This run uses the ASAP7 PDK with modified .lib files. The gates' delay, capacitance and power values were changed, so the results differ from those of the original ASAP7. The other PDK files (.lef, .gds, wire RC) are unchanged.

<file path="config.mk">
export PLATFORM = asap7
export DESIGN_NAME = lvds_tx_link_arbiter
export DESIGN_NICKNAME = d
export VERILOG_FILES = /design/src/rtl/lvds_tx_link_arbiter.sv
export SDC_FILE = /design/constraint.sdc
export NUM_CORES = 1
export LEC_CHECK = 0
export BUFFER_PORTS_ARGS = -buffer_cell BUFx3_ASAP7_75t_R
export CORE_MARGIN = 1.2
export CORE_UTILIZATION = 42
export CORNER = TC
export CTS_CLUSTER_DIAMETER = 10
export DETAILED_ROUTE_END_ITERATION = 6
export MAX_ROUTING_LAYER = M5
export PLACE_DENSITY_LB_ADDON = 0.25
export SYNTH_ARGS = -nofsm -noshare
export SYNTH_HDL_FRONTEND = slang
export SYNTH_SLANG_ARGS = --single-unit
export TC_NLDM_LIB_FILES = /design/modified/asap7sc7p5t_AO_RVT_TT_nldm_211120.lib /design/modified/asap7sc7p5t_INVBUF_RVT_TT_nldm_220122.lib /design/modified/asap7sc7p5t_OA_RVT_TT_nldm_211120.lib /design/modified/asap7sc7p5t_SIMPLE_RVT_TT_nldm_211120.lib /design/modified/asap7sc7p5t_SEQ_RVT_TT_nldm_220123.lib
export TNS_END_PERCENT = 30
</file>
<file path="constraint.sdc">
# times in ps, capacitances in fF
create_clock -name CLK -period 300 [get_ports CLK]
set_clock_uncertainty 15 [all_clocks]
set_input_delay 60 -clock CLK [delete_from_list [all_inputs] [get_ports CLK]]
set_output_delay 60 -clock CLK [all_outputs]
set_load 0.5 [all_outputs]
</file>
<file path="src/rtl/lvds_tx_link_arbiter.sv">
// Transmit-side LVDS link controller: sync training, idle fill, and round-robin
// framed arbitration of two requesters onto a single serializer input.
module lvds_tx_link_arbiter #(
  parameter int                 DATA_W       = 8,
  parameter int                 FRAME_LEN    = 4,
  parameter int                 TRAIN_CYCLES = 16,
  parameter logic [DATA_W-1:0]  SYNC_WORD    = 8'hA5,
  parameter logic [DATA_W-1:0]  IDLE_WORD    = 8'hBC,
  parameter logic [DATA_W-1:0]  HDR_WORD     = 8'hF0
) (
  input  logic              CLK,
  input  logic              RST,
  input  logic              train_req,
  input  logic              req0_valid,
  input  logic [DATA_W-1:0] req0_data,
  output logic              req0_ready,
  input  logic              req1_valid,
  input  logic [DATA_W-1:0] req1_data,
  output logic              req1_ready,
  output logic              tx_valid,
  output logic [DATA_W-1:0] tx_data,
  output logic              tx_is_ctrl,
  input  logic              tx_ready,
  output logic [1:0]        grant,
  output logic              link_trained
);

  localparam int          FCW        = $clog2(FRAME_LEN + 1);
  localparam logic [15:0] TRAIN_LAST = 16'(TRAIN_CYCLES - 1);
  localparam logic [FCW-1:0] FRAME_LAST = FCW'(FRAME_LEN - 1);

  typedef enum logic [1:0] {S_TRAIN, S_IDLE, S_HDR, S_DATA} state_t;

  state_t           state_q, state_d;
  logic [15:0]      train_cnt_q, train_cnt_d;
  logic [FCW-1:0]   frame_cnt_q, frame_cnt_d;
  logic             rr_q, rr_d;
  logic             owner_q, owner_d;
  logic             trained_q, trained_d;

  logic              owner_valid;
  logic [DATA_W-1:0] owner_data;
  logic              pref_valid;

  assign owner_valid  = owner_q ? req1_valid : req0_valid;
  assign owner_data   = owner_q ? req1_data  : req0_data;
  assign pref_valid   = rr_q    ? req1_valid : req0_valid;
  assign link_trained = trained_q;

  // NOTE: every signal driven here gets a default first so no path can infer a latch.
  always_comb begin
    state_d     = state_q;
    train_cnt_d = train_cnt_q;
    frame_cnt_d = frame_cnt_q;
    rr_d        = rr_q;
    owner_d     = owner_q;
    trained_d   = trained_q;
    tx_valid    = 1'b1;
    tx_data     = SYNC_WORD;
    tx_is_ctrl  = 1'b1;
    req0_ready  = 1'b0;
    req1_ready  = 1'b0;
    grant       = 2'b00;

    unique case (state_q)
      S_TRAIN: begin
        if (tx_ready) begin
          if (train_cnt_q == TRAIN_LAST) begin
            state_d     = S_IDLE;
            trained_d   = 1'b1;
            train_cnt_d = '0;
          end else begin
            train_cnt_d = train_cnt_q + 16'd1;
          end
        end
      end
      S_IDLE: begin
        tx_data = IDLE_WORD;
        if (tx_ready && (req0_valid || req1_valid)) begin
          owner_d = pref_valid ? rr_q : ~rr_q;
          state_d = S_HDR;
        end
      end
      S_HDR: begin
        tx_data = {HDR_WORD[DATA_W-1:1], owner_q};
        grant   = {owner_q, ~owner_q};
        if (tx_ready) begin
          state_d     = S_DATA;
          frame_cnt_d = '0;
        end
      end
      S_DATA: begin
        // Zero-latency pass-through; a requester stall is just a bubble.
        tx_valid   = owner_valid;
        tx_data    = owner_data;
        tx_is_ctrl = 1'b0;
        grant      = {owner_q, ~owner_q};
        req0_ready = ~owner_q & tx_ready;
        req1_ready =  owner_q & tx_ready;
        if (owner_valid && tx_ready) begin
          if (frame_cnt_q == FRAME_LAST) begin
            state_d = S_IDLE;
            rr_d    = ~owner_q;
          end else begin
            frame_cnt_d = frame_cnt_q + FCW'(1);
          end
        end
      end
      default: ;
    endcase

    // Retraining overrides any completion decided above.
    if (train_req) begin
      state_d     = S_TRAIN;
      train_cnt_d = '0;
      frame_cnt_d = '0;
      trained_d   = 1'b0;
      if (state_q == S_HDR || state_q == S_DATA) rr_d = ~owner_q;
    end
  end

  // NOTE: sequential state uses non-blocking assignments so all registers update together.
  always_ff @(posedge CLK or posedge RST) begin
    if (RST) begin
      state_q     <= S_TRAIN;
      train_cnt_q <= '0;
      frame_cnt_q <= '0;
      rr_q        <= 1'b0;
      owner_q     <= 1'b0;
      trained_q   <= 1'b0;
    end else begin
      state_q     <= state_d;
      train_cnt_q <= train_cnt_d;
      frame_cnt_q <= frame_cnt_d;
      rr_q        <= rr_d;
      owner_q     <= owner_d;
      trained_q   <= trained_d;
    end
  end

endmodule

</file>
<file path="asap7_excerpts/config.mk">
# From asap7/config.mk (excerpt)
# The design's config.mk overrides what is set with ?=.
export DONT_USE_CELLS          = *x1p*_ASAP7* *xp*_ASAP7*
export DONT_USE_CELLS          += SDF* ICG*
export PLACE_DENSITY ?= 0.60
export MIN_ROUTING_LAYER       ?= M2
export MIN_CLK_ROUTING_LAYER   ?= M4
export MAX_ROUTING_LAYER       ?= M7
</file>
<file path="asap7_excerpts/tech.lef">
# From asap7/lef/asap7_tech_1x_201209.lef (excerpt)
LAYER M2
  TYPE ROUTING ;
  DIRECTION HORIZONTAL ;
  WIDTH 0.018 ;
  PITCH 0.045 0.036 ;
END M2
LAYER M3
  TYPE ROUTING ;
  DIRECTION VERTICAL ;
  PITCH 0.036 ;
  WIDTH 0.018 ;
END M3
LAYER M4
  TYPE ROUTING ;
  DIRECTION HORIZONTAL ;
  PITCH 0.048 ;
  WIDTH 0.024 ;
END M4
LAYER M5
  TYPE ROUTING ;
  DIRECTION VERTICAL ;
  PITCH 0.048 ;
  WIDTH 0.024 ;
END M5
LAYER M6
  TYPE ROUTING ;
  DIRECTION HORIZONTAL ;
  PITCH 0.064 ;
  WIDTH 0.032 ;
END M6
LAYER M7
  TYPE ROUTING ;
  DIRECTION VERTICAL ;
  PITCH 0.064 ;
  WIDTH 0.032 ;
  TYPE ROUTING ;
  DIRECTION VERTICAL ;
END M7
# From asap7/lef/asap7sc7p5t_28_R_1x_220121a.lef (excerpt)
SITE asap7sc7p5t
  CLASS CORE ;
  SIZE 0.054 BY 0.270 ;
END asap7sc7p5t
</file>
<file path="asap7_excerpts/setRC.tcl">
# From asap7/setRC.tcl (excerpt)
# kohm/um and fF/um, for estimates until the routed wires are extracted.
set_layer_rc -layer M2 -resistance 4.62311E-02 -capacitance 1.84542E-01
set_layer_rc -layer M3 -resistance 3.63251E-02 -capacitance 1.53955E-01
set_layer_rc -layer M4 -resistance 2.03083E-02 -capacitance 1.89434E-01
set_layer_rc -layer M5 -resistance 1.93005E-02 -capacitance 1.71593E-01
set_layer_rc -layer M6 -resistance 1.18619E-02 -capacitance 1.76146E-01
set_layer_rc -layer M7 -resistance 1.25311E-02 -capacitance 1.47030E-01
set_wire_rc -signal -resistance 3.23151E-02 -capacitance 1.73323E-01
set_wire_rc -clock -resistance 5.13971E-02 -capacitance 1.44549E-01
</file>
<file path="asap7_excerpts/modified/cells.lib">
/* modified .lib: these are not the original PDK's values */
/* An excerpt, not the whole library; the values are the modified ones that the flow read. It holds,
   for a selection of cell families, the type with the most instances after synthesis of run 1. Some
   cells of the worst setup path after synthesis of run 1 are included. Delay tables are given for
   some arcs of that path, cut to the rows and columns near its slews and loads. Where several
   tables fit an arc's edges, the slowest sets its delay; tables that set no delay on this path are
   left out. The other tables are samples, cut to their first index points. Units and nominal
   conditions, the same in each file, are given once. Everything else is left out. */
/* /design/modified/asap7sc7p5t_AO_RVT_TT_nldm_211120.lib (modified) */
library (asap7sc7p5t_AO_RVT_TT_nldm_211120) {
  delay_model : table_lookup;
  capacitive_load_unit (1,ff);
  leakage_power_unit : "1pW";
  time_unit : "1ps";
  voltage_unit : "1V";
  nom_voltage : 0.7;
  lu_table_template (delay_template_7x7_x1) {
    variable_1 : input_net_transition;
    variable_2 : total_output_net_capacitance;
  }
  cell (AO21x1_ASAP7_75t_R) {
    area : 0.08748;
    leakage_power () {
      value : 197.773;
    }
    pin (Y) {
      direction : output;
      function : "(A1 * A2) + (B)";
    }
    pin (A1) {
      direction : input;
      capacitance : 0.45038;
    }
    pin (A2) {
      direction : input;
      capacitance : 0.461716;
    }
    pin (B) {
      direction : input;
      capacitance : 0.462297;
    }
  }
  cell (AO31x2_ASAP7_75t_R) {
    area : 0.23328;
    pin (Y) {
      direction : output;
      function : "(A1 * A2 * A3) + (B)";
      timing () {
        related_pin : "B";
        timing_sense : positive_unate;
        timing_type : combinational;
        when : "(A1 * A2 * !A3)";
        cell_rise (delay_template_7x7_x1) {
          index_1 ("5, 10");
          index_2 ("1.44, 2.88, 5.76");
          values ( \
            "21.0241, 24.7265, 30.809", \
            "22.4603, 26.0656, 32.1039" \
          );
        }
      }
    }
    pin (A1) {
      direction : input;
      capacitance : 0.897124;
    }
    pin (A2) {
      direction : input;
      capacitance : 0.835061;
    }
    pin (A3) {
      direction : input;
      capacitance : 0.826727;
    }
    pin (B) {
      direction : input;
      capacitance : 0.738538;
    }
  }
}
/* /design/modified/asap7sc7p5t_INVBUF_RVT_TT_nldm_220122.lib (modified) */
library (asap7sc7p5t_INVBUF_RVT_TT_nldm_211120) {
  lu_table_template (delay_template_7x7_x1) {
    variable_1 : input_net_transition;
    variable_2 : total_output_net_capacitance;
  }
  cell (BUFx2_ASAP7_75t_R) {
    area : 0.0729;
    leakage_power () {
      value : 155.526;
    }
    pin (Y) {
      direction : output;
      function : "A";
    }
    pin (A) {
      direction : input;
      capacitance : 0.507565;
    }
  }
  cell (BUFx3_ASAP7_75t_R) {
    area : 0.08748;
    pin (Y) {
      direction : output;
      function : "A";
      timing () {
        related_pin : "A";
        timing_sense : positive_unate;
        timing_type : combinational;
        cell_rise (delay_template_7x7_x1) {
          index_1 ("10, 20");
          index_2 ("5.76, 11.52");
          values ( \
            "17.7914, 23.705", \
            "20.2207, 26.0709" \
          );
        }
      }
    }
    pin (A) {
      direction : input;
      capacitance : 0.59811;
    }
  }
  cell (INVx1_ASAP7_75t_R) {
    area : 0.04374;
    leakage_power () {
      value : 64.4601;
    }
    pin (Y) {
      direction : output;
      function : "!A";
      timing () {
        related_pin : "A";
        timing_sense : negative_unate;
        timing_type : combinational;
        cell_rise (delay_template_7x7_x1) {
          index_1 ("5, 10, 20");
          index_2 ("0.72, 1.44, 2.88");
          values ( \
            "5.80201, 8.26665, 13.0834", \
            "7.30746, 9.75736, 14.5428", \
            "9.73829, 12.8256, 17.7783" \
          );
        }
      }
    }
    pin (A) {
      direction : input;
      capacitance : 0.570334;
    }
  }
}
/* /design/modified/asap7sc7p5t_OA_RVT_TT_nldm_211120.lib (modified) */
library (asap7sc7p5t_OA_RVT_TT_nldm_211120) {
  lu_table_template (delay_template_7x7_x1) {
    variable_1 : input_net_transition;
    variable_2 : total_output_net_capacitance;
  }
  cell (OA211x2_ASAP7_75t_R) {
    area : 0.11664;
    leakage_power () {
      value : 185.382;
    }
    pin (Y) {
      direction : output;
      function : "(A1 * B * C) + (A2 * B * C)";
      timing () {
        related_pin : "A1";
        timing_sense : positive_unate;
        timing_type : combinational;
        cell_rise (delay_template_7x7_x1) {
          index_1 ("5, 10");
          index_2 ("1.44, 2.88, 5.76");
          values ( \
            "16.1505, 18.7208, 23.0121", \
            "17.0155, 19.589, 23.8753" \
          );
        }
      }
    }
    pin (A1) {
      direction : input;
      capacitance : 0.468568;
    }
    pin (A2) {
      direction : input;
      capacitance : 0.496232;
    }
    pin (B) {
      direction : input;
      capacitance : 0.37806;
    }
    pin (C) {
      direction : input;
      capacitance : 0.388276;
    }
  }
}
/* /design/modified/asap7sc7p5t_SIMPLE_RVT_TT_nldm_211120.lib (modified) */
library (asap7sc7p5t_SIMPLE_RVT_TT_nldm_211120) {
  lu_table_template (delay_template_7x7_x1) {
    variable_1 : input_net_transition;
    variable_2 : total_output_net_capacitance;
  }
  power_lut_template (power_template_7x7_x1) {
    variable_1 : input_transition_time;
    variable_2 : total_output_net_capacitance;
  }
  cell (AND2x2_ASAP7_75t_R) {
    area : 0.08748;
    leakage_power () {
      value : 170.756;
    }
    pin (Y) {
      direction : output;
      function : "(A * B)";
      internal_power () {
        related_pin : "B";
        rise_power (power_template_7x7_x1) {
          index_1 ("5, 10, 20");
          index_2 ("1.44, 2.88");
          values ( \
            "0.152334, 0.159231", \
            "0.149392, 0.156213", \
            "0.144092, 0.148051" \
          );
        }
      }
    }
    pin (A) {
      direction : input;
      capacitance : 0.376994;
    }
    pin (B) {
      direction : input;
      capacitance : 0.410531;
    }
  }
  cell (AND4x1_ASAP7_75t_R) {
    area : 0.10206;
    pin (Y) {
      direction : output;
      function : "(A * B * C * D)";
      timing () {
        related_pin : "A";
        timing_sense : positive_unate;
        timing_type : combinational;
        cell_rise (delay_template_7x7_x1) {
          index_1 ("10, 20, 40");
          index_2 ("0.72, 1.44");
          values ( \
            "21.2123, 24.4255", \
            "23.2305, 26.4131", \
            "27.216, 30.447" \
          );
        }
      }
    }
    pin (A) {
      direction : input;
      capacitance : 0.463804;
    }
    pin (B) {
      direction : input;
      capacitance : 0.430966;
    }
    pin (C) {
      direction : input;
      capacitance : 0.428457;
    }
    pin (D) {
      direction : input;
      capacitance : 0.442868;
    }
  }
  cell (NAND2x1_ASAP7_75t_R) {
    area : 0.08748;
    leakage_power () {
      value : 166.049;
    }
    pin (Y) {
      direction : output;
      function : "(!A) + (!B)";
      timing () {
        related_pin : "A";
        timing_sense : negative_unate;
        timing_type : combinational;
        cell_rise (delay_template_7x7_x1) {
          index_1 ("5, 10, 20");
          index_2 ("0.72, 1.44, 2.88");
          values ( \
            "5.91495, 7.60454, 10.9", \
            "6.89272, 8.63778, 11.9222", \
            "8.9779, 10.6901, 14.0152" \
          );
        }
      }
    }
    pin (A) {
      direction : input;
      capacitance : 0.901067;
    }
    pin (B) {
      direction : input;
      capacitance : 0.901201;
    }
  }
  cell (NOR2x1_ASAP7_75t_R) {
    area : 0.08748;
    leakage_power () {
      value : 73.0359;
    }
    pin (Y) {
      direction : output;
      function : "(!A * !B)";
      timing () {
        related_pin : "A";
        timing_sense : negative_unate;
        timing_type : combinational;
        cell_rise (delay_template_7x7_x1) {
          index_1 ("5, 10, 20");
          index_2 ("0.72, 1.44, 2.88");
          values ( \
            "5.22283, 6.80169, 9.91205", \
            "6.06898, 7.66029, 10.7868", \
            "7.41241, 9.18313, 12.3264" \
          );
        }
      }
    }
    pin (A) {
      direction : input;
      capacitance : 0.941278;
    }
    pin (B) {
      direction : input;
      capacitance : 0.956149;
    }
  }
  cell (OR3x1_ASAP7_75t_R) {
    area : 0.08748;
    leakage_power () {
      value : 136.325;
    }
    pin (Y) {
      direction : output;
      function : "(A) + (B) + (C)";
      timing () {
        related_pin : "A";
        timing_sense : positive_unate;
        timing_type : combinational;
        cell_rise (delay_template_7x7_x1) {
          index_1 ("5, 10");
          index_2 ("0.72, 1.44");
          values ( \
            "13.1717, 16.2013", \
            "14.8306, 17.8546" \
          );
        }
      }
    }
    pin (A) {
      direction : input;
      capacitance : 0.632915;
    }
    pin (B) {
      direction : input;
      capacitance : 0.591776;
    }
    pin (C) {
      direction : input;
      capacitance : 0.592082;
    }
  }
  cell (TIEHIx1_ASAP7_75t_R) {
    area : 0.04374;
    leakage_power () {
      value : 1.06097;
    }
    pin (H) {
      direction : output;
      function : "1";
    }
  }
  cell (XNOR2x1_ASAP7_75t_R) {
    area : 0.17496;
    pin (Y) {
      direction : output;
      function : "(A * B) + (!A * !B)";
      timing () {
        related_pin : "B";
        timing_sense : positive_unate;
        timing_type : combinational;
        when : "A";
        cell_rise (delay_template_7x7_x1) {
          index_1 ("10, 20");
          index_2 ("0.72, 1.44");
          values ( \
            "14.3577, 15.8123", \
            "15.9802, 17.4002" \
          );
        }
      }
    }
    pin (A) {
      direction : input;
      capacitance : 1.82347;
    }
    pin (B) {
      direction : input;
      capacitance : 1.81962;
    }
  }
  cell (XNOR2x2_ASAP7_75t_R) {
    area : 0.16038;
    leakage_power () {
      value : 423.401;
    }
    pin (Y) {
      direction : output;
      function : "(A * B) + (!A * !B)";
      internal_power () {
        related_pin : "B";
        when : "!A";
        rise_power (power_template_7x7_x1) {
          index_1 ("5, 10, 20");
          index_2 ("1.44, 2.88, 5.76");
          values ( \
            "0.597423, 0.606985, 0.616382", \
            "0.592593, 0.601759, 0.610811", \
            "0.58548, 0.594646, 0.604214" \
          );
        }
      }
    }
    pin (A) {
      direction : input;
      capacitance : 1.16719;
    }
    pin (B) {
      direction : input;
      capacitance : 1.12842;
    }
  }
}
/* /design/modified/asap7sc7p5t_SEQ_RVT_TT_nldm_220123.lib (modified) */
library (asap7sc7p5t_SEQ_RVT_TT_nldm_220123) {
  lu_table_template (delay_template_7x7) {
    variable_1 : input_net_transition;
    variable_2 : total_output_net_capacitance;
  }
  power_lut_template (passive_power_template_7x1) {
    variable_1 : input_transition_time;
  }
  cell (DFFASRHQNx1_ASAP7_75t_R) {
    area : 0.37908;
    leakage_power () {
      value : 429.947;
    }
    pin (QN) {
      direction : output;
      function : "IQN";
      timing () {
        related_pin : "CLK";
        timing_sense : non_unate;
        timing_type : rising_edge;
        cell_rise (delay_template_7x7) {
          index_1 ("5, 10");
          index_2 ("0.72, 1.44");
          values ( \
            "40.0031, 44.0486", \
            "41.3483, 45.3926" \
          );
        }
      }
    }
    pin (CLK) {
      direction : input;
      capacitance : 0.41198;
      internal_power () {
        when : "(!D * !RESETN * !SETN * !QN)";
        rise_power (passive_power_template_7x1) {
          index_1 ("5, 10");
          values ( \
            "0.333767, 0.330135" \
          );
        }
      }
    }
    pin (D) {
      direction : input;
      capacitance : 0.499894;
    }
    pin (RESETN) {
      direction : input;
      capacitance : 0.658413;
    }
    pin (SETN) {
      direction : input;
      capacitance : 0.960711;
    }
    ff (IQN,IQNN) {
      clear : "!SETN";
      clocked_on : "CLK";
      next_state : "!D";
      preset : "!RESETN";
    }
  }
}
</file>
The following results are with the modified .lib, not the original.
# Use of the excerpt's cells after synthesis of run 1
# synth_cell_usage
cell	count	total_area_um2
DFFASRHQNx1	24	9.098
INVx1	24	1.050
AND2x2	17	1.487
AO21x1	14	1.225
NOR2x1	13	1.137
NAND2x1	12	1.050
XNOR2x2	8	1.283
AND4x1	8	0.816
OA211x2	7	0.816
BUFx2	7	0.510
OR3x1	5	0.437
BUFx3	2	0.175
AO31x2	1	0.233
XNOR2x1	1	0.175
TIEHIx1	1	0.044
types not in the excerpt (20)	45	5.016
all cells	189	24.553

# Worst setup path after synthesis of run 1, arc by arc
# OpenSTA, ideal clock, no wires.
# synth_path_start
path_type	input-to-reg
port_arrival_ps	60.0
# synth_arcs
cell	arc	edges	input_slew_ps	fanout	load_cap_fF	cell_delay_ps	out_arrival_ps
AO31x2	B -> Y	rise -> rise	0.0	4	2.25	21.7	81.7
AND4x1	A -> Y	rise -> rise	15.2	2	0.96	23.3	105.1
BUFx3	A -> Y	rise -> rise	12.9	10	5.89	18.6	123.7
AND3x2	B -> Y	rise -> rise	16.1	2	2.96	26.9	150.6
XNOR2x1	B -> Y	rise -> rise	16.3	1	0.41	14.8	165.3
AND2x2	B -> Y	rise -> rise	12.3	1	0.50	14.9	180.3
# synth_path_end
t_arrival_ps	180.3
required_ps	270.7
setup_slack_ps	90.4

The following results are with the modified .lib, not the original.
==> flow_summary.ini, run 1 <==
[outcome]
status = finished, final reports clean

[detailed_routing]
wl_per_cell_um = 1.55
routed_wl_um = 463
drc = 0
dr_total_vias = 1856
drt-initial-drc-count = 44
vias_per_cell = 6.21
drtPass1Iterations = 2
ant_nets = 0

[timing]
fmax_mhz = 3850
setup_tns_ps = 0
rsz0062_at_grt = no
final-setup-viol-count = 0
max-slew-margin-rel_pct = 50.8
min_period_ps = 260
hold_viol_final = 0
finalCritPeriodShare_pct = 86.6
maxSlewViolCount = 0
fin_hold_ws_ps = 22.0
worstMarginPinSlew_ps = 157

[synth]
synthTopCellsByArea = DFFASRHQNx1 37%, AND2x2 6.1%, XNOR2x2 5.2%
ys_seq_area_share_pct = 37.1
synth_adder_area_share_pct = 0
synth-compound-area-share_pct = 18.3
synth.top_cell.area_share_pct = 37.1
yosys_register_bits = 24
synth_cells = 189
synthTopCellsByCount = 24 x DFFASRHQNx1, 24 x INVx1, 17 x AND2x2
yosys.area.top_type = DFFASRHQNx1
synthXorXnorAreaFrac_pct = 6.59
synth_cell_types = 35
synth_simple_gate_area_share_pct = 29.7
synth_ff_type = DFFASRHQNx1
synth_comb_area_leader = simple AND/OR/NAND/NOR gates
async_reset_ff_share_pct = 100
syn_area_um2 = 24.6
syn_avg_cell_area_um2 = 0.130
yosys_warnings = 1

[worst_setup_path]
path_cells = BUFx3 -> AND2x2 -> AO21x1 -> AO21x1 -> BUFx3
cp_top_family = flip-flops
start_kind = flop
cp_max_fo = 14
crit_path_end_kind = primary output
crit_arrival_ps = 185
path_class = flop to primary output
slowest_stage = DFFASRHQNx1
max_stage_delay_ps = 56
crit_required_ps = 225
path_buf_inv = 2

[placed_design]
dp.final_hpwl_um = 362
routabilityCongestion = 0.590
port_buffers = 36

[final_layout]
nets = 269
utilization_pct = 54.5
n_fill_cell = 309
drive_gt1_share_pct = 37.1
area_growth_pct = 22.3
diodes = 0

[floorplanning]
die_h_um = 10.0
die_w_um = 10.0
io_pins = 37
num_rows = 27
dieArea_um2 = 101
initial_utilization_pct = 44.6
core_um2 = 55.1

[clock_network]
cts_resized = 0
clkSinkCount = 24
ctsRootBufferMaster = BUFx2
htreeDepth = 1
postCtsSetupBuffers = 0
cts_tree = done
clk_path_buf_depth = 2
cts.clk_slew.worst_paths_ps = 26
hold_buffers = 0
cts_made_buffers = 3
clk_latency_ps = 34

[run]
max-cap-violations = 0

[worst_hold_path]
hp-class = input pin to flop

[power]
ir_drop_mv = 1.37
p_per_area_nw_per_um2 = 5360
p_leak_nw = 33.8

[grt]
grt_max_degree = 25
grt.total_usage_pct = 7.64
grt_pass1_wl_um = 782
overflow = 0
grt_pass1_vias = 1756
## registers in the layout, indices dropped and copies added, names as in the netlist
signal and count:
state_q 2, rr_q 1, link_trained 1, owner_q 1, frame_cnt_q 3, train_cnt_q 16
## kinds of logic after synthesis
logic type	after synthesis
simple gates	78
flops	24
other cells	1
compound gates	40
buf+inv	36
xor+xnor	10
## power breakdown
| group | switching, mW | internal, mW |
|---|---|---|
| combinational | 0.0223 | 0.0217 |
| sequential | 0.00503 | 0.0778 |
| clock | 0.0243 | 0.00971 |
| total | 0.0516 | 0.109 |
## placed cells by master (no fill, tap or decap), drive strengths merged
master and n:
BUF 43, INV 26, DFFASRHQN 24, TIEHI 24, AND2 19, AO21 14
NOR2 13, AND3 13, NAND2 12, XNOR2 9, AND4 8, OA211 7
OA21 5, OR3 5, AOI21 3, OR2 3, OAI21 3, OAI22 2
NOR3 2, AO31 1, XOR2 1, OR4 1, AO32 1, AO221 1
OR5 1, AOI211 1, AND5 1, AO22 1, AOI22 1
## stage by stage
stage	worst slack, ps	std cells	power, mW	area (um2)
5_1_grt	30.3	299	0.169	30.0
2_1_floorplan	90.4	212	0.119	25.6
6_report	40.3	299	0.161	30.0
3_3_place_gp	44.3	296	0.129	29.8
4_1_cts	38.6	299	0.162	30.0
3_5_place_dp	43.3	296	0.129	29.8
## final cells by class
cell class | instances | area [um2] | share of cell area, %
Clock buffer | 3 | 0.219 | 0.729
Inverter | 26 | 1.17 | 3.89
Multi-Input combinational cell | 128 | 13.4 | 44.7
Sequential cell | 24 | 9.10 | 30.3
Tap cell | 54 | 1.57 | 5.25
Tie cell | 24 | 1.05 | 3.50
Timing Repair Buffer | 40 | 3.50 | 11.7
## metal layers
metal / global-route usage, % / wire [um]
M6: - / 0
M5: 3.46 / 44
M7: - / 0
M4: 1.50 / 20
M3: 10.8 / 219
M2: 13.1 / 178
## path summary, 6_finish.rpt
| path | slack (ps) | to | cells past startpoint | start |
|---|---|---|---|---|
| worst max-delay path | 40 | tx_data[2] | 5 | owner_q |
| worst max register to register | 83 | train_cnt_q[13] | 5 | state_q[1] |
| min in group asynchronous | 46 | train_cnt_q[6] | 2 | RST |
| worst min-delay path | 22 | link_trained | 2 | train_req |
| worst min register to register | 33 | link_trained | 2 | link_trained |
| max in group asynchronous | 195 | train_cnt_q[10] | 2 | RST |
Power figures use the tool's default switching activity.
==> run 2: changes to the inputs <==
Settings changed: CELL_PAD_IN_SITES_DETAIL_PLACEMENT from default to 1, CELL_PAD_IN_SITES_GLOBAL_PLACEMENT from default to 2, CORE_UTILIZATION 42 to 39, CTS_BUF_LIST from default to BUFx4_ASAP7_75t_R BUFx8_ASAP7_75t_R BUFx16f_ASAP7_75t_R.
The following results are with the modified .lib, not the original.
==> run 2 against run 1 <==
  * Clock-buffer cell count up 1
  * Die area up 5.8%
  * Worst setup slack worse by 25 ps
  * Fmax down 8.9%
  * Via count down 1.7%
  * Critical path type unchanged
  * Register-to-register slack worse by 7 ps
  * Wire length up 16%
  * First-iteration DRC count down 30%
  * Sequential power up 2.9%
  * Flip-flop and latch count unchanged
  * Combinational power down 3%
  * Utilization down 3.4 points
==> flow_summary.ini, run 2 (synthesized netlist as in run 1, its figures left out) <==
[grt]
grt_max_degree = 25
grt.total_usage_pct = 8.17
grt_pass1_wl_um = 869
grt_pass1_vias = 1831
overflow = 0

[detailed_routing]
wl_m2_um = 219
wl_per_cell_um = 1.77
ant_nets = 0
vias_per_cell = 6.02
dr_total_vias = 1825
routed_wl_um = 535
wl_m4_um = 44
drc = 0
drtPass1Iterations = 3
drt-initial-drc-count = 31
wl_m3_um = 254

[final_layout]
layout_common_cells = 41 x BUFx3, 24 x INVx1, 24 x DFFASRHQNx1, 24 x TIEHIx1, 17 x AND2x2
register_area_um2 = 9.10
layout_commonest_cell = BUFx3
utilization_pct = 51.1
largestRegisters = train_cnt_q: 16 flops, frame_cnt_q: 3 flops, state_q: 2 flops
largest_register_ffs = 16
finish.instance_area_um2 = 30.4
area_growth_pct = 23.9
final_cells = 303
diodes = 0
multi_input_area_um2 = 13.4
drive_gt1_share_pct = 37.7
top_register = train_cnt_q
n_fill_cell = 434
nets = 270

[worst_setup_path]
path_cells = INVx1 -> AO21x1 -> OR2x2 -> BUFx3
crit_path_end_kind = primary output
path_class = flop to primary output
crit_arrival_ps = 210
max_stage_delay_ps = 69
crit_required_ps = 225
slowest_stage = DFFASRHQNx1
start_kind = flop
cp_max_fo = 11

[timing]
maxSlewViolCount = 0
hold_viol_final = 0
setup_tns_ps = 0
max-slew-margin-rel_pct = 50.2
finalCritPeriodShare_pct = 95.0
fmax_mhz = 3510
fin_ws_ps = 15.0
worstMarginPinSlew_ps = 159
rsz0062_at_grt = no
final-setup-viol-count = 0
min_period_ps = 285

[floorplanning]
die_w_um = 10.3
num_rows = 28
initial_utilization_pct = 41.2
io_pins = 37
core_um2 = 59.6
dieArea_um2 = 107
die_h_um = 10.3

[clock_network]
ctsRootBufferMaster = BUFx4
clkSinkCount = 24
clk_path_buf_depth = 2
cts_resized = 0
hold_buffers = 0
clk_latency_ps = 39
cts_made_buffers = 3
postCtsSetupBuffers = 0
cts.clk_slew.worst_paths_ps = 18
cts_tree = done
htreeDepth = 1

[placed_design]
placed_area_um2 = 29.9
port_buffers = 36
pre_cts_slack_ps = 54.5
routabilityCongestion = 0.561
dp.final_hpwl_um = 421
dp_cells = 299

[run]
max-cap-violations = 0

[power]
p_per_area_nw_per_um2 = 5970
p_leak_nw = 34.3
ir_drop_mv = 1.35

[worst_hold_path]
hp-class = input pin to flop

[outcome]
status = finished, final reports clean
run 2: changes by cell type in the layout (fill, tap and decap cells not counted), sizes merged:
cell | previous run | this run
BUF | 43 | 45
run 2: critical path: cells and delay by family, from the launching register on:
kind                   cells  cell delay (ps)
flip-flops                 1               69
buffers and inverters      2               41
AO/OA/AOI/OAI              1               34
AND/OR/NAND/NOR            1               26
run 2: power by group:
part	internal, mW	leakage (nW)	switching (mW)
registers	0.0782	5.15	0.00701
logic	0.0219	28.5	0.0206
clock network	0.0270	0.680	0.0269
run 2: routing by layer:
layer  vias up  share of wire [%]  track usage (%)
M4          22                8.2             2.75
M3          79                 47             12.1
M5           0                3.4             2.00
M1         721                  -                -
M2        1003                 41             13.8
M7           -                  0                -
M6           0                  0                -
run 2: area by class of cell:
cell class              count  area share, %
flip-flops and latches     24           29.9
tie cells                  24           3.45
multi-input cells         128           44.1
clock buffers               4           1.58
repair buffers             41           11.8
well taps                  56           5.37
inverters                  26           3.83
run 2: worst paths after layout:
| kind | start | cells past startpoint | to | slack [ps] |
|---|---|---|---|---|
| min reg2reg | link_trained | 2 | link_trained | 35 |
| max | owner_q | 4 | tx_valid | 15 |
| min | req1_valid | 2 | owner_q | 25 |
| min in group asynchronous | RST | 2 | state_q[1] | 42 |
| max reg2reg | owner_q | 5 | frame_cnt_q[0] | 76 |
| max in group asynchronous | RST | 2 | rr_q | 200 |
run 2: stage by stage:
stage	total power [mW]	hold WS [ps]
after floorplan	0.119	31.9
after global placement	0.129	36.0
after detailed placement	0.130	35.3
after CTS	0.184	24.8
after global routing	0.190	23.7
final	0.182	25.5
==> run 3: changes to the inputs <==
Settings changed: REMOVE_ABC_BUFFERS from default to 1.
The following results are with the modified .lib, not the original.
==> run 3 against run 2 <==
  * Register-to-register slack improved by 3 ps
  * Fmax rose by 1.7%
  * Flip-flop and latch count unchanged
  * Die area unchanged
  * First-iteration DRC count rose by 26%
  * Sequential power shrank 0.5%
  * Wire length is 4.7% lower
  * Worst setup slack improved by 4.7 ps
  * Critical path depth did not move
  * Non-clock buffer count is the same
  * Via count grew 1.2%
  * Critical path type unchanged
  * Largest power group unchanged
==> flow_summary.ini, run 3 (synthesized netlist as in run 1, its figures left out) <==
[grt]
grt.total_usage_pct = 7.78
grt_pass1_wl_um = 853
grt_pass1_vias = 1869
grt_max_degree = 25
overflow = 0

[final_layout]
top_register = train_cnt_q
finish.instance_area_um2 = 30.3
drive_gt1_share_pct = 37.7
multi_input_area_um2 = 13.4
nets = 270
n_fill_cell = 449
layout_commonest_cell = BUFx3
diodes = 0
final_cells = 303
area_growth_pct = 23.5
largestRegisters = train_cnt_q: 16 flops, frame_cnt_q: 3 flops, state_q: 2 flops
largest_register_ffs = 16
register_area_um2 = 9.10
layout_common_cells = 41 x BUFx3, 24 x INVx1, 24 x DFFASRHQNx1, 24 x TIEHIx1, 17 x AND2x2

[placed_design]
placed_area_um2 = 29.9
routabilityCongestion = 0.596
pre_cts_slack_ps = 53.2
port_buffers = 36
dp_cells = 299
dp.final_hpwl_um = 400

[detailed_routing]
drt-initial-drc-count = 39
dr_total_vias = 1846
drc = 0
routed_wl_um = 510
drtPass1Iterations = 4
wl_per_cell_um = 1.68
ant_nets = 0
vias_per_cell = 6.09

[worst_setup_path]
crit_path_end_kind = primary output
crit_required_ps = 225
max_stage_delay_ps = 66
path_cells = INVx1 -> AO21x1 -> OR2x2 -> BUFx3
cp_max_fo = 10
start_kind = flop
slowest_stage = DFFASRHQNx1
r2r_start = train_cnt_q[2]
crit_path_start = owner_q
crit_arrival_ps = 205
path_class = flop to primary output

[clock_network]
cts_tree = done
clkSinkCount = 24
htreeDepth = 1
postCtsSetupBuffers = 0
cts_resized = 0
clk_latency_ps = 39
hold_buffers = 0
clk_path_buf_depth = 2
cts_made_buffers = 3
ctsRootBufferMaster = BUFx4
cts.clk_slew.worst_paths_ps = 18

[timing]
min_period_ps = 280
final-setup-viol-count = 0
setup_tns_ps = 0
fmax_mhz = 3570
rsz0062_at_grt = no
finalCritPeriodShare_pct = 93.4
fin_ws_ps = 19.7
hold_viol_final = 0
maxSlewViolCount = 0
worstMarginPinSlew_ps = 167
max-slew-margin-rel_pct = 47.8

[power]
p_per_area_nw_per_um2 = 5730
combPwrFrac_pct = 24.7
finalPower_uw = 174
p_leak_nw = 34.2
ir_drop_mv = 1.68
seq_power_share_pct = 48.8
p_sw_uw = 55.2
p_sw_share_pct = 31.8
clkPwrFrac_pct = 26.5
internal-power_uw = 119

[outcome]
status = finished, final reports clean

[floorplanning]
dieArea_um2 = 107
die_h_um = 10.3
initial_utilization_pct = 41.2
die_w_um = 10.3
num_rows = 28
core_um2 = 59.6
io_pins = 37

[worst_hold_path]
hp-class = input pin to flop
min_from = req1_valid

[run]
max-cap-violations = 0
## run 3: cell count changes in the layout (fill, tap and decap cells not counted), sizes merged
cell and change:
BUF -1, INV +1
## run 3: final timing paths
kind | endpoint | slack, ps | cells after the start
min | owner_q | 25 | 2
max in group asynchronous | train_cnt_q[6] | 198 | 2
max reg2reg | train_cnt_q[13] | 79 | 5
min reg2reg | link_trained | 33 | 2
max | tx_valid | 20 | 4
min in group asynchronous | owner_q | 46 | 2
## run 3: area by class of cell
cell class,instances,area share (%)
multi-input cells,128,44.2
flip-flops and latches,24,30.0
repair buffers,41,11.8
well taps,56,5.38
inverters,26,3.85
tie cells,24,3.46
clock buffers,3,1.01
clock inverters,1,0.240
## run 3: worst max-delay path, delay by kind of cell, from the launching register on
family | cells | cell delay, ps
buf+inv | 2 | 40
flops | 1 | 66
compound gates | 1 | 33
simple gates | 1 | 26
## run 3: per-layer routing
metal | vias up | GRT usage, % | routed length (um)
M3 | 93 | 12.7 | 261
M7 | - | - | 0
M1 | 720 | - | -
M6 | 0 | - | 0
M2 | 1013 | 12.4 | 194
M5 | 0 | 1.35 | 13
M4 | 20 | 2.38 | 40
## run 3: per-stage QoR
step / util, % / hold slack [ps]
2_1_floorplan: - / 31.9
3_3_place_gp: 50.2 / 34.1
3_5_place_dp: 50.2 / 33.4
4_1_cts: 50.9 / 24.7
5_1_grt: 50.9 / 23.8
6_report: 50.9 / 25.2
## run 3: power groups by stage
stage	combinational (mW)	clock [mW]	sequential (mW)
detailed placement	0.0430	0	0.0870
finish	0.0429	0.0461	0.0848
floorplan	0.0278	0	0.0879
global route	0.0458	0.0500	0.0854
global placement	0.0425	0	0.0870
CTS	0.0431	0.0471	0.0850
